$ cat src/rtl/crossbar_seq_if.sv
// crossbar_seq_if: command/response handshake bundle for the crossbar sequencer.
//   cmd_valid/cmd_ready/cmd_op/cmd_row/cmd_data : command channel (master -> slave)
//   rsp_valid/rsp_ready/rsp_data                : response channel (slave -> master)
// The master modport is the command issuer; the slave modport is the sequencer.
interface crossbar_seq_if;
  logic       cmd_valid;
  logic       cmd_ready;
  logic [1:0] cmd_op;
  logic [2:0] cmd_row;
  logic [7:0] cmd_data;
  logic       rsp_valid;
  logic       rsp_ready;
  logic [7:0] rsp_data;

  modport master (
    output cmd_valid, cmd_op, cmd_row, cmd_data, rsp_ready,
    input  cmd_ready, rsp_valid, rsp_data
  );

  modport slave (
    input  cmd_valid, cmd_op, cmd_row, cmd_data, rsp_ready,
    output cmd_ready, rsp_valid, rsp_data
  );
endinterface

$ cat src/rtl/crossbar_seq.sv
// crossbar_seq: sequences FORM / WRITE / MAC / READ operations onto an 8x8
// resistive crossbar array.
//   clk, rst          : system clock, asynchronous active-high reset
//   bus (slave)       : command/response handshake (see crossbar_seq_if)
//   wordline, bitline, selectline : registered array drive
//   wenable, form, mac            : registered array mode strobes
//   xbar_out          : array output bus, captured at the end of a read
//   busy              : high whenever the sequencer is not idle
module crossbar_seq #(
  parameter int unsigned PULSE_CYC  = 4,
  parameter int unsigned FORM_CYC   = 16,
  parameter int unsigned SETTLE_CYC = 1
) (
  input  logic          clk,
  input  logic          rst,
  crossbar_seq_if.slave bus,
  output logic [7:0]    bitline,
  output logic [7:0]    wordline,
  output logic [7:0]    selectline,
  output logic          wenable,
  output logic          form,
  output logic          mac,
  input  logic [7:0]    xbar_out,
  output logic          busy
);

  localparam int unsigned W  = 8;
  localparam int unsigned CW = 8;

  localparam logic [1:0] OP_FORM  = 2'b00;
  localparam logic [1:0] OP_WRITE = 2'b01;
  localparam logic [1:0] OP_MAC   = 2'b10;
  localparam logic [1:0] OP_READ  = 2'b11;

  typedef enum logic [2:0] {
    S_IDLE, S_FORM, S_SET, S_RST, S_GAP, S_RD_DRV, S_RD_WAIT, S_RSP
  } state_e;

  typedef struct packed {
    logic [W-1:0] wl;
    logic [W-1:0] bl;
    logic [W-1:0] sl;
    logic         we;
    logic         fm;
    logic         mc;
  } drive_t;

  state_e        state_q, state_d;
  logic [CW-1:0] cnt_q, cnt_d;
  logic [W-1:0]  wl_q, wl_d;
  logic [W-1:0]  data_q, data_d;
  logic          is_mac_q, is_mac_d;
  logic          rsp_valid_q, rsp_valid_d;
  logic [W-1:0]  rsp_data_q, rsp_data_d;
  logic          cmd_ready_q;
  logic          busy_q;
  drive_t        drv_q;

  // Counter preload for a phase: N-1 so that N=1 yields a one-cycle phase.
  function automatic logic [CW-1:0] load_f(input state_e st);
    case (st)
      S_FORM:       load_f = CW'(FORM_CYC - 1);
      S_SET, S_RST: load_f = CW'(PULSE_CYC - 1);
      S_RD_WAIT:    load_f = CW'(SETTLE_CYC - 1);
      default:      load_f = '0;
    endcase
  endfunction

  // Array drive pattern for a state. SET only drives bitline and RST only
  // drives selectline, so the two are never high on the same column.
  function automatic drive_t drive_f(input state_e st, input logic [W-1:0] wl,
                                     input logic [W-1:0] d, input logic m);
    drive_t r;
    r = '0;
    case (st)
      S_FORM: begin
        r.wl = '1;
        r.bl = '1;
        r.we = 1'b1;
        r.fm = 1'b1;
      end
      S_SET: begin
        r.wl = wl;
        r.bl = d;
        r.we = 1'b1;
      end
      S_RST: begin
        r.wl = wl;
        r.sl = ~d;
        r.we = 1'b1;
      end
      S_RD_DRV, S_RD_WAIT: begin
        r.wl = wl;
        r.mc = m;
      end
      default: r = '0;
    endcase
    return r;
  endfunction

  // Next-state, operand latch and response capture.
  always_comb begin
    state_d     = state_q;
    cnt_d       = cnt_q;
    wl_d        = wl_q;
    data_d      = data_q;
    is_mac_d    = is_mac_q;
    rsp_valid_d = rsp_valid_q;
    rsp_data_d  = rsp_data_q;

    case (state_q)
      S_IDLE: begin
        if (bus.cmd_valid) begin
          case (bus.cmd_op)
            OP_FORM: state_d = S_FORM;
            OP_WRITE: begin
              wl_d    = W'(1) << bus.cmd_row;
              data_d  = bus.cmd_data;
              // All-zero data has nothing to SET.
              state_d = (bus.cmd_data == '0) ? S_RST : S_SET;
            end
            OP_MAC: begin
              wl_d     = bus.cmd_data;
              is_mac_d = 1'b1;
              state_d  = S_RD_DRV;
            end
            default: begin
              wl_d     = W'(1) << bus.cmd_row;
              is_mac_d = 1'b0;
              state_d  = S_RD_DRV;
            end
          endcase
        end
      end
      S_FORM:   if (cnt_q == '0) state_d = S_GAP;
      // All-ones data has nothing to RESET.
      S_SET:    if (cnt_q == '0) state_d = (data_q == '1) ? S_GAP : S_RST;
      S_RST:    if (cnt_q == '0) state_d = S_GAP;
      S_GAP:    state_d = S_IDLE;
      S_RD_DRV: state_d = S_RD_WAIT;
      S_RD_WAIT: begin
        if (cnt_q == '0) begin
          rsp_data_d  = xbar_out;
          rsp_valid_d = 1'b1;
          state_d     = S_RSP;
        end
      end
      S_RSP: begin
        if (bus.rsp_ready) begin
          rsp_valid_d = 1'b0;
          state_d     = S_IDLE;
        end
      end
      default: state_d = S_IDLE;
    endcase

    if (state_d != state_q) begin
      cnt_d = load_f(state_d);
    end else if (cnt_q != '0) begin
      cnt_d = cnt_q - CW'(1);
    end
  end

  // State, counter and registered outputs; outputs follow the next state.
  always_ff @(posedge clk or posedge rst) begin
    if (rst) begin
      state_q     <= S_IDLE;
      cnt_q       <= '0;
      wl_q        <= '0;
      data_q      <= '0;
      is_mac_q    <= 1'b0;
      rsp_valid_q <= 1'b0;
      rsp_data_q  <= '0;
      cmd_ready_q <= 1'b1;
      busy_q      <= 1'b0;
      drv_q       <= '0;
    end else begin
      state_q     <= state_d;
      cnt_q       <= cnt_d;
      wl_q        <= wl_d;
      data_q      <= data_d;
      is_mac_q    <= is_mac_d;
      rsp_valid_q <= rsp_valid_d;
      rsp_data_q  <= rsp_data_d;
      cmd_ready_q <= (state_d == S_IDLE);
      busy_q      <= (state_d != S_IDLE);
      drv_q       <= drive_f(state_d, wl_d, data_d, is_mac_d);
    end
  end

  assign bus.cmd_ready = cmd_ready_q;
  assign bus.rsp_valid = rsp_valid_q;
  assign bus.rsp_data  = rsp_data_q;
  assign wordline      = drv_q.wl;
  assign bitline       = drv_q.bl;
  assign selectline    = drv_q.sl;
  assign wenable       = drv_q.we;
  assign form          = drv_q.fm;
  assign mac           = drv_q.mc;
  assign busy          = busy_q;

endmodule
$ cat src/flat_wrapper.sv
// flat-port wrapper written by rule: the top's interface ports become plain ports
module crossbar_seq_flat 
#(
  parameter int unsigned PULSE_CYC  = 4,
  parameter int unsigned FORM_CYC   = 16,
  parameter int unsigned SETTLE_CYC = 1
)
  (clk, rst, bitline, wordline, selectline, wenable, form, mac, xbar_out, busy, bus_cmd_valid, bus_cmd_op, bus_cmd_row, bus_cmd_data, bus_rsp_ready, bus_cmd_ready, bus_rsp_valid, bus_rsp_data);
  crossbar_seq_if bus_i ();
  input  logic clk;
  input  logic rst;
  output logic [7:0] bitline;
  output logic [7:0] wordline;
  output logic [7:0] selectline;
  output logic wenable;
  output logic form;
  output logic mac;
  input  logic [7:0] xbar_out;
  output logic busy;
  input wire logic [$bits(bus_i.cmd_valid)-1:0] bus_cmd_valid;
  input wire logic [$bits(bus_i.cmd_op)-1:0] bus_cmd_op;
  input wire logic [$bits(bus_i.cmd_row)-1:0] bus_cmd_row;
  input wire logic [$bits(bus_i.cmd_data)-1:0] bus_cmd_data;
  input wire logic [$bits(bus_i.rsp_ready)-1:0] bus_rsp_ready;
  output wire logic [$bits(bus_i.cmd_ready)-1:0] bus_cmd_ready;
  output wire logic [$bits(bus_i.rsp_valid)-1:0] bus_rsp_valid;
  output wire logic [$bits(bus_i.rsp_data)-1:0] bus_rsp_data;
  assign bus_i.cmd_valid = bus_cmd_valid;
  assign bus_i.cmd_op = bus_cmd_op;
  assign bus_i.cmd_row = bus_cmd_row;
  assign bus_i.cmd_data = bus_cmd_data;
  assign bus_i.rsp_ready = bus_rsp_ready;
  assign bus_cmd_ready = bus_i.cmd_ready;
  assign bus_rsp_valid = bus_i.rsp_valid;
  assign bus_rsp_data = bus_i.rsp_data;
  crossbar_seq #(.PULSE_CYC(PULSE_CYC), .FORM_CYC(FORM_CYC), .SETTLE_CYC(SETTLE_CYC)) u_core (.clk(clk), .rst(rst), .bus(bus_i), .bitline(bitline), .wordline(wordline), .selectline(selectline), .wenable(wenable), .form(form), .mac(mac), .xbar_out(xbar_out), .busy(busy));
endmodule
$ cat config.mk
export PLATFORM = ihp-sg13g2
export DESIGN_NAME = crossbar_seq_flat
export DESIGN_NICKNAME = d
export VERILOG_FILES = /design/src/rtl/crossbar_seq_if.sv /design/src/rtl/crossbar_seq.sv /design/src/flat_wrapper.sv
export SDC_FILE = /design/constraint.sdc
export NUM_CORES = 1
export LEC_CHECK = 0
export ABC_CLOCK_PERIOD_IN_PS = 2800
export BUFFER_PORTS_ARGS = -buffer_cell sg13g2_buf_2
export CAP_MARGIN = 30
export CORE_ASPECT_RATIO = 1.25
export CORE_UTILIZATION = 44
export CTS_CLUSTER_SIZE = 8
export DETAILED_ROUTE_END_ITERATION = 12
export PLACE_DENSITY = 0.74
export SETUP_SLACK_MARGIN = 0.4
export SYNTH_ARGS = -nofsm -noshare
export SYNTH_HDL_FRONTEND = slang
export SYNTH_SLANG_ARGS = --single-unit
$ cat constraint.sdc
create_clock -name clk -period 2.8 [get_ports clk]
set_input_delay 0.56 -clock clk [delete_from_list [all_inputs] [get_ports clk]]
set_output_delay 0.56 -clock clk [all_outputs]
set_load 0.01 [all_outputs]
==> flow_summary.toml, run 1 <==
[floorplan]
start_util = 0.454
num_io_pins = 63
dieArea_um2 = 21400
rows = 32
die_h_um = 159
core_um2 = 12000
nWellTaps = 0
die_width_um = 134

[sta]
fin_ws_ns = 0.894
drv_slew = 0
drv_fanout = 1
worst_pin_slew_ns = 0.624
finalHoldViolCount = 0
period_share = 0.681
rsz0062_at_grt = "no"
period_minus_slack_ns = 1.91
max_freq_mhz = 525
setup_viol = 0
finalClockSkew_ns = 0.00458
finalSetupTns_ns = 0
maxSlewHeadroom = 0.751

[clock_network]
cts-root-buf = "buf_4"
hold_buffers = 0
clk_pin_slew_ns = 0.03
cts_tree = "done"
cts_setup_buffers = 0
clockBufferDepth = 2
clkSinkCount = 66
cts_buffers = 17
cts_resized = 0
h-tree-depth = 4
worstSkewPairLatency_ns = 0.33

[critical_path]
critical_path.max_fanout = 8
required_ns = 3.00
endpoint_kind = "flip-flop"
path_class = "in2reg"
cp-start-kind = "primary input"
worstPathArrival_ns = 2.11

[flow_run]
drv_cap = 0

[grt]
overflow = 0
use_metal3 = 0.0995
grtUsageTotal = 0.0666
grt_use_metal4 = 0.00276
grt_max_degree = 17
grt_pass1_wl_um = 15800
antenna_found_initial = 0
use_metal2 = 0.171
grt_pass1_vias = 2400
global_route.peak_usage_layer = "Metal2"

[detailed_routing]
vias = 2268
drt-wirelength-per-cell_um = 26.7
ant_nets = 0
drt-pass1-iter-count = 4
drt_iter0_drc = 102
viasPerCell = 6.11
drc = 0
routed_wl_um = 9920

[power_and_ir_drop]
powerDensity_nw_per_um2 = 561
power_leakage_nw = 385
ir_worst_vdd_v = 0.00390

[placement]
globalplace.congestion = 0.517
pre_cts_slack_ns = 0.604
port_buffers = 62
post-dp-hpwl_um = 7670

[logic_synthesis]
synth.distinct_cells = 32
ys_ff_latch = 66
avgSynthCellArea_um2 = 20.1
syn_area_um2 = 5430
syn_nets = 295
synth_top_flop_cell = "dfrbpq_1"
ys_warn_count = 1
seq_area_frac_synth = 0.595
syn-instance-count = 270

[status]
violations = "max-fanout violations"
status = "complete, but fails checks"

[finish]
final_layout_size_suffix_gt1_frac = 0.243
nets = 384
diodes = 0
areaGrowthSynthToFinish_pct = 19.1

[min_path]
hp-class = "reg2reg"
## per-layer routing
| metal | part of all wire | vias to the layer above | wire (um) |
|---|---|---|---|
| Metal5 | 0 | - | 0 |
| Metal2 | 0.55 | 1029 | 5470 |
| Metal4 | 0.034 | 0 | 337 |
| Metal1 | - | 1191 | - |
| Metal3 | 0.41 | 48 | 4110 |
## power by group
group          internal (mW)  total [mW]  switching, mW
Combinational          0.487       0.988          0.502
Sequential              1.81        1.93          0.119
Clock                  0.444       0.714          0.269
Total                   2.74        3.63          0.890
## state kept, by name, summed over array words and instances (netlist names)
| signal | cells |
|---|---|
| u_core.is_mac_q | 1 |
| u_core.state_q | 3 |
| u_core.bus.cmd_ready | 1 |
| u_core.selectline | 8 |
| u_core.wenable | 1 |
| u_core.mac | 1 |
| u_core.bus.rsp_valid | 1 |
| u_core.cnt_q | 8 |
| u_core.busy | 1 |
| u_core.bus.rsp_data | 8 |
| u_core.form | 1 |
| u_core.wl_q | 8 |
| u_core.bitline | 8 |
| u_core.data_q | 8 |
| u_core.wordline | 8 |
## through the flow
| stage | cells | area, um^2 | total power, mW | hold WS [ns] | util |
|---|---|---|---|---|---|
| after global placement | 340 | 6000 | 2.91 | 0.295 | 0.502 |
| after detailed placement | 340 | 6000 | 2.93 | 0.292 | 0.502 |
| after floorplan | 270 | 5430 | 2.62 | 0.278 | - |
| after CTS | 371 | 6470 | 3.66 | 0.303 | 0.541 |
| after global routing | 371 | 6470 | 3.82 | 0.325 | 0.541 |
| final | 371 | 6470 | 3.63 | 0.297 | 0.541 |
## cells in the mapped netlist, types with 4 or more instances
| cell type | n | area (um^2) |
|---|---|---|
| dfrbpq_1 | 66 | 3230 |
| a21o_1 | 19 | 241 |
| o21ai_1 | 17 | 154 |
| mux2_1 | 16 | 290 |
| nor2_1 | 14 | 102 |
| and2_1 | 13 | 118 |
| inv_1 | 13 | 70.8 |
| nand2_1 | 13 | 94.3 |
| nand3_1 | 12 | 109 |
| a21oi_1 | 8 | 72.6 |
| a22oi_1 | 8 | 86.8 |
| buf_1 | 8 | 58.1 |
| mux2_2 | 7 | 140 |
| nor3_1 | 7 | 63.5 |
| or2_1 | 7 | 63.5 |
| nand2b_1 | 6 | 54.4 |
| nor2b_1 | 6 | 54.4 |
| nand4_1 | 5 | 54.4 |
| and3_1 | 4 | 50.8 |
## cells by family after synthesis
| group | Yosys count | synth area share |
|---|---|---|
| simple gates | 98 | 0.171 |
| flops | 66 | 0.595 |
| compound gates | 54 | 0.107 |
| buf+inv | 26 | 0.0394 |
| mux | 23 | 0.0792 |
| xor+xnor | 3 | 0.00802 |
## cell type report
cell class              instances  area [um^2]
fillers                       647         5490
repair buffers                 83          715
flip-flops and latches         66         3230
inverters                      13         70.8
multi-input cells             178         1980
clock buffers                  17          392
clock inverters                14         76.2
## final timing paths
| path | from | depth (start not counted) | slack, ns | to |
|---|---|---|---|---|
| worst max-delay path | bus_cmd_op[0] | 7 | 0.89 | u_core.cnt_q[3]$_DFFE_PP0P_ |
| worst max register to register | u_core.cnt_q[2]$_DFFE_PP0P_ | 6 | 0.91 | u_core.cnt_q[3]$_DFFE_PP0P_ |
| worst min-delay path | u_core.bus.rsp_valid$_DFFE_PP0P_ | 2 | 0.30 | u_core.bus.rsp_valid$_DFFE_PP0P_ |
| min in group asynchronous | rst | 2 | 0.53 | u_core.form$_DFF_PP0_ |
| worst min register to register | u_core.bus.rsp_valid$_DFFE_PP0P_ | 2 | 0.30 | u_core.bus.rsp_valid$_DFFE_PP0P_ |
| max in group asynchronous | rst | 5 | 1.53 | u_core.bus.rsp_data[4]$_DFFE_PP0P_ |
## critical path, stage by stage
cell and delay [ns]:
buf_2 0.06, nor2b_1 0.16, o21ai_1 0.10, a221oi_1 0.27
nand3_1 0.14, a221oi_1 0.54, mux2_2 0.29
## layout by cell type (no fill, tap or decap), drive strengths merged, types with 12 or more instances in the layout
| master | n |
|---|---|
| dfrbpq | 66 |
| nor2 | 15 |
| buf | 100 |
| mux2 | 23 |
| nand2 | 13 |
| o21ai | 17 |
| a21o | 19 |
| inv | 27 |
| and2 | 13 |
| nand3 | 12 |
Power figures use the tool's default switching activity.
==> run 2: changes to the inputs <==
- ABC_CLOCK_PERIOD_IN_PS: 2800 -> 1900
- clock period: 2.8 -> 1.9 ns (I/O delays scaled with it)
==> run 2 against run 1 <==
The flow still finishes with violations (max-fanout violations). Count of clock-buffer cells in the layout did not move. First-iteration DRC count grew 110%. Combinational power is 74% higher. Global-route usage grew 0.56 points. Cell count is 4.9% higher. Total power rose by 55%. Via count increased by 3.6%. Worst setup slack worse by 0.53 ns. Hold slack lost 0.087 ns. Largest power group unchanged.
==> flow_summary.toml, run 2 (same netlist as run 1, synthesis figures left out) <==
[status]
status = "complete, but fails checks"
violations = "max-fanout violations"

[sta]
drv_slew = 0
drv_fanout = 1
max_freq_mhz = 649
period_share = 0.811
period_minus_slack_ns = 1.54
rsz0062_at_grt = "yes"
worst_pin_slew_ns = 0.258
finalClockSkew_ns = 0.00836
finalSetupTns_ns = 0
setup_viol = 0
fin_ws_ns = 0.359
finalHoldViolCount = 0
maxSlewHeadroom = 0.897

[grt]
grt_max_degree = 17
antenna_found_initial = 0
grt_pass1_vias = 2396
grt_pass1_wl_um = 16800
overflow = 0
grtUsageTotal = 0.0722

[detailed_routing]
vias = 2350
drt-pass1-iter-count = 4
ant_nets = 0
drt-wirelength-per-cell_um = 27.5
drt_iter0_drc = 218
viasPerCell = 6.04
drc = 0
routed_wl_um = 10700

[power_and_ir_drop]
p_comb_frac = 0.306
p_switching_mw = 1.40
powerDensity_nw_per_um2 = 835
ir_worst_vdd_v = 0.0133
swShare = 0.249
clkPwrFrac = 0.191
p_int_mw = 4.22
power_leakage_nw = 376
seqPwrFrac = 0.504

[placement]
port_buffers = 62
globalplace.congestion = 0.541
dpl.cell_count = 345
post-dp-hpwl_um = 7860
place_area_um2 = 6070
pre_cts_slack_ns = 0.0913

[finish]
fin_util = 0.563
post-route-cell-area_um2 = 6730
final_common_cell = "buf_2"
final_layout_size_suffix_gt1_frac = 0.285
diodes = 0
fin_cells = 389
nets = 402
final_cell_mix = "buf_2 (65), dfrbpq_1 (58), buf_1 (31)"
areaGrowthSynthToFinish_pct = 23.9
nFillCells = 632

[floorplan]
nWellTaps = 0
rows = 32
num_io_pins = 63
die_width_um = 134
core_um2 = 12000
dieArea_um2 = 21400
start_util = 0.454
die_h_um = 159

[critical_path]
critical_path.max_fanout = 8
cp-start-kind = "flip-flop"
r2r-end = "u_core.cnt_q[2]$_DFFE_PP0P_"
worstPathArrival_ns = 1.75
path_delay_family = "simple AND/OR/NAND/NOR gates"
required_ns = 2.11
max_stage_delay_ns = 0.28
path_class = "reg2reg"
critPathBufInv = 1
cp-startpoint = "u_core.cnt_q[0]$_DFFE_PP0P_"
endpoint_kind = "flip-flop"
path_cells = "or4_1 > or2_1 > a22oi_1 > nand3_1 > a221oi_1 > buf_4 > mux2_2"
reg2reg_slack_ns = 0.36
endpoint = "u_core.cnt_q[2]$_DFFE_PP0P_"
cp_slowest_cell = "or4_1"
r2r-start = "u_core.cnt_q[0]$_DFFE_PP0P_"
cp.depth = 7
r2r_cells = 7

[clock_network]
h-tree-depth = 4
worstSkewPairLatency_ns = 0.34
clockBufferDepth = 2
clkSinkCount = 66
cts_buffers = 17
cts-root-buf = "buf_4"
cts_tree = "done"
clk_pin_slew_ns = 0.03

[min_path]
hp-class = "in2reg"

[flow_run]
drv_cap = 0
## run 2: repair_timing
item | 4_1_cts | 5_1_grt
endpoints found under the hold margin | 0 | 0
setup endpoints to repair | 25 | 35
setup buffers | 5 | 8
resized for setup | 5 | 18
hold buffers | 0 | 0
pin swaps | 8 | 7
## run 2: metrics by stage
step / hold slack [ns] / power, mW
after floorplan: 0.278 / 3.86
after global placement: 0.292 / 4.32
after detailed placement: 0.292 / 4.36
after CTS: 0.187 / 5.50
after global routing: 0.177 / 5.92
final: 0.210 / 5.62
## run 2: worst min path at each step
| stage | from | cells after the start | endpoint | slack, ns |
|---|---|---|---|---|
| final | bus_rsp_ready | 2 | u_core.bus.rsp_valid$_DFFE_PP0P_ | 0.21 |
| after global routing | bus_rsp_ready | 2 | u_core.bus.rsp_valid$_DFFE_PP0P_ | 0.18 |
| after CTS | bus_rsp_ready | 2 | u_core.bus.rsp_valid$_DFFE_PP0P_ | 0.19 |
| after detailed placement | u_core.bus.rsp_valid$_DFFE_PP0P_ | 2 | u_core.bus.rsp_valid$_DFFE_PP0P_ | 0.29 |
| after global placement | u_core.bus.rsp_valid$_DFFE_PP0P_ | 2 | u_core.bus.rsp_valid$_DFFE_PP0P_ | 0.29 |
| after floorplan | u_core.cnt_q[7]$_DFFE_PP0P_ | 1 | u_core.cnt_q[7]$_DFFE_PP0P_ | 0.28 |
## run 2: layout make-up
cell class	count	area, um^2	share of cell area
Multi-Input combinational cell	178	2000	0.297
Inverter	13	72.6	0.0108
Sequential cell	66	3250	0.482
Timing Repair Buffer	101	945	0.140
Clock buffer	17	392	0.0582
Clock inverter	14	76.2	0.0113
## run 2: power groups by stage
| stage | Combinational (mW) | Sequential [mW] | Clock, mW |
|---|---|---|---|
| after detailed placement | 1.52 | 2.84 | 0 |
| after global routing | 1.89 | 2.87 | 1.16 |
| after floorplan | 0.991 | 2.87 | 0 |
| after CTS | 1.59 | 2.83 | 1.09 |
| final | 1.72 | 2.83 | 1.07 |
| after global placement | 1.48 | 2.84 | 0 |
## run 2: layer usage
metal   up-vias  track usage  wire length (um)
Metal5        -            0                 0
Metal4        0      0.00531               364
Metal3       75        0.104              4330
Metal2     1041        0.189              6020
Metal1     1234            -                 -
==> run 3: changes to the inputs <==
- ABC_CLOCK_PERIOD_IN_PS: 1900 -> 1450
- clock period: 1.9 -> 1.45 ns (I/O delays scaled with it)
==> run 3 against run 2 <==
Register-to-register slack worse by 0.38 ns. Via count is 6.7% higher. Wire length is 0.36% higher. Largest cell class unchanged. Clock power is 30% higher. Hold slack worse by 0.087 ns. Sequential share of layout area is 3.2 points lower. The run ends with max-fanout violations, negative setup slack unresolved. Critical endpoint is now u_core.cnt_q[3]$_DFFE_PP0P_. Worst setup slack worse by 0.38 ns. First-iteration DRC count is 46% lower. Sequential cell count stayed put. Sequential power is 31% higher. Core utilization is 3.9 points higher.
==> flow_summary.toml, run 3 (same netlist as run 1, synthesis figures left out) <==
[min_path]
hold_start = "bus_rsp_ready"
hold_depth = 2
holdPathEnd = "u_core.bus.rsp_valid$_DFFE_PP0P_"
hp-class = "in2reg"

[sta]
finalClockSkew_ns = 0.00330
setup_viol = 7
maxSlewHeadroom = 0.892
period_minus_slack_ns = 1.48
worst_pin_slew_ns = 0.272
rsz0062_at_grt = "yes"
max_freq_mhz = 678
period_share = 1.02
fin_ws_ns = -0.0252
finalSetupTns_ns = -0.0819
finalHoldViolCount = 0
drv_slew = 0
drv_fanout = 1

[critical_path]
path_cells = "or4_2 > o21ai_1 > nand3_1 > or2_1 > a221oi_1 > buf_2 > mux2_2"
r2r-start = "u_core.cnt_q[2]$_DFFE_PP0P_"
cp_slowest_cell = "or4_2"
r2r_cells = 7
critPathBufInv = 1
reg2reg_slack_ns = -0.03
r2r-end = "u_core.cnt_q[3]$_DFFE_PP0P_"
worstPathArrival_ns = 1.69
required_ns = 1.66
max_stage_delay_ns = 0.28
cp-start-kind = "flip-flop"
critical_path.max_fanout = 7
endpoint_kind = "flip-flop"
path_delay_family = "simple AND/OR/NAND/NOR gates"
path_class = "reg2reg"

[clock_network]
clk_pin_slew_ns = 0.03
worstSkewPairLatency_ns = 0.33
cts_tree = "done"
h-tree-depth = 4
hold_buffers = 0
cts-root-buf = "buf_4"
clkSinkCount = 66
clockBufferDepth = 2
cts_buffers = 17

[power_and_ir_drop]
swShare = 0.250
clkPwrFrac = 0.182
p_switching_mw = 1.90
p_int_mw = 5.71
seqPwrFrac = 0.485
power_leakage_nw = 350
p_comb_frac = 0.332
powerDensity_nw_per_um2 = 1060
ir_worst_vdd_v = 0.00995

[detailed_routing]
drt_iter0_drc = 117
viasPerCell = 5.85
ant_nets = 0
drc = 0
routed_wl_um = 10700
drt-wirelength-per-cell_um = 25.0
drt-pass1-iter-count = 4
vias = 2508

[finish]
areaGrowthSynthToFinish_pct = 32.5
final_common_cell = "buf_2"
nets = 442
fin_util = 0.602
final_layout_size_suffix_gt1_frac = 0.340
diodes = 0
final_cell_mix = "buf_2 (78), dfrbpq_1 (59), buf_1 (52)"
nFillCells = 620

[grt]
antenna_found_initial = 0
grt_pass1_wl_um = 16800
grt_max_degree = 17
overflow = 0
grt_pass1_vias = 2544
grtUsageTotal = 0.0717

[placement]
pre_cts_slack_ns = -0.156
post-dp-hpwl_um = 8130
globalplace.congestion = 0.555
port_buffers = 62

[status]
violations = "max-fanout violations, negative setup slack"
status = "complete, but fails checks"

[floorplan]
num_io_pins = 63
die_h_um = 159
start_util = 0.454
die_width_um = 134
dieArea_um2 = 21400
rows = 32
core_um2 = 12000
nWellTaps = 0

[flow_run]
drv_cap = 0
run 3: changes by cell type in the layout (fill, tap and decap cells not counted), sizes merged:
cell,delta
buf,+40
run 3: final cells by class:
cell class	count	area (um^2)	area share
Timing Repair Buffer	141	1350	0.187
Clock buffer	17	392	0.0544
Clock inverter	14	76.2	0.0106
Inverter	13	79.8	0.0111
Multi-Input combinational cell	178	2060	0.286
Sequential cell	66	3250	0.451
run 3: layer usage:
metal	track usage	share of wire	routed length (um)	up-vias
Metal1	-	-	-	1305
Metal2	0.194	0.58	6180	1119
Metal3	0.101	0.39	4160	78
Metal4	0.000849	0.034	363	6
Metal5	0	0.0033	35	-
run 3: power by group through the flow:
| stage | clock (mW) | sequential [mW] | combinational (mW) |
|---|---|---|---|
| 2_1_floorplan | 0 | 3.76 | 1.36 |
| 3_3_place_gp | 0 | 3.69 | 2.20 |
| 3_5_place_dp | 0 | 3.71 | 2.24 |
| 4_1_cts | 1.41 | 3.70 | 2.48 |
| 5_1_grt | 1.50 | 3.75 | 2.78 |
| 6_report | 1.39 | 3.70 | 2.53 |
run 3: worst max path at each step:
stage / from / to / slack, ns / cells after the start
after floorplan: u_core.cnt_q[2]$_DFFE_PP0P_ / u_core.cnt_q[2]$_DFFE_PP0P_ / 0.04 / 8
after global placement: bus_cmd_data[6] / u_core.cnt_q[3]$_DFFE_PP0P_ / -0.12 / 8
after detailed placement: bus_cmd_data[6] / u_core.cnt_q[3]$_DFFE_PP0P_ / -0.16 / 8
after CTS: u_core.cnt_q[6]$_DFFE_PP0P_ / u_core.cnt_q[3]$_DFFE_PP0P_ / 0.01 / 7
after global routing: u_core.cnt_q[6]$_DFFE_PP0P_ / u_core.cnt_q[3]$_DFFE_PP0P_ / -0.12 / 7
final: u_core.cnt_q[2]$_DFFE_PP0P_ / u_core.cnt_q[3]$_DFFE_PP0P_ / -0.03 / 7
run 3: repair_timing:
| item | 4_1_cts | 5_1_grt |
|---|---|---|
| pin swaps | 28 | 13 |
| gates resized for setup | 42 | 7 |
| setup buffers | 9 | 2 |
| setup endpoints to repair | 57 | 61 |
run 3: per-stage QoR:
step	std cells	instance area [um^2]	hold slack (ns)	power, mW
floorplan	270	5470	0.278	5.12
detailed placement	387	6440	0.300	5.95
finish	429	7200	0.123	7.61
global route	429	7200	0.0947	8.03
global placement	387	6440	0.295	5.90
CTS	427	7160	0.105	7.59
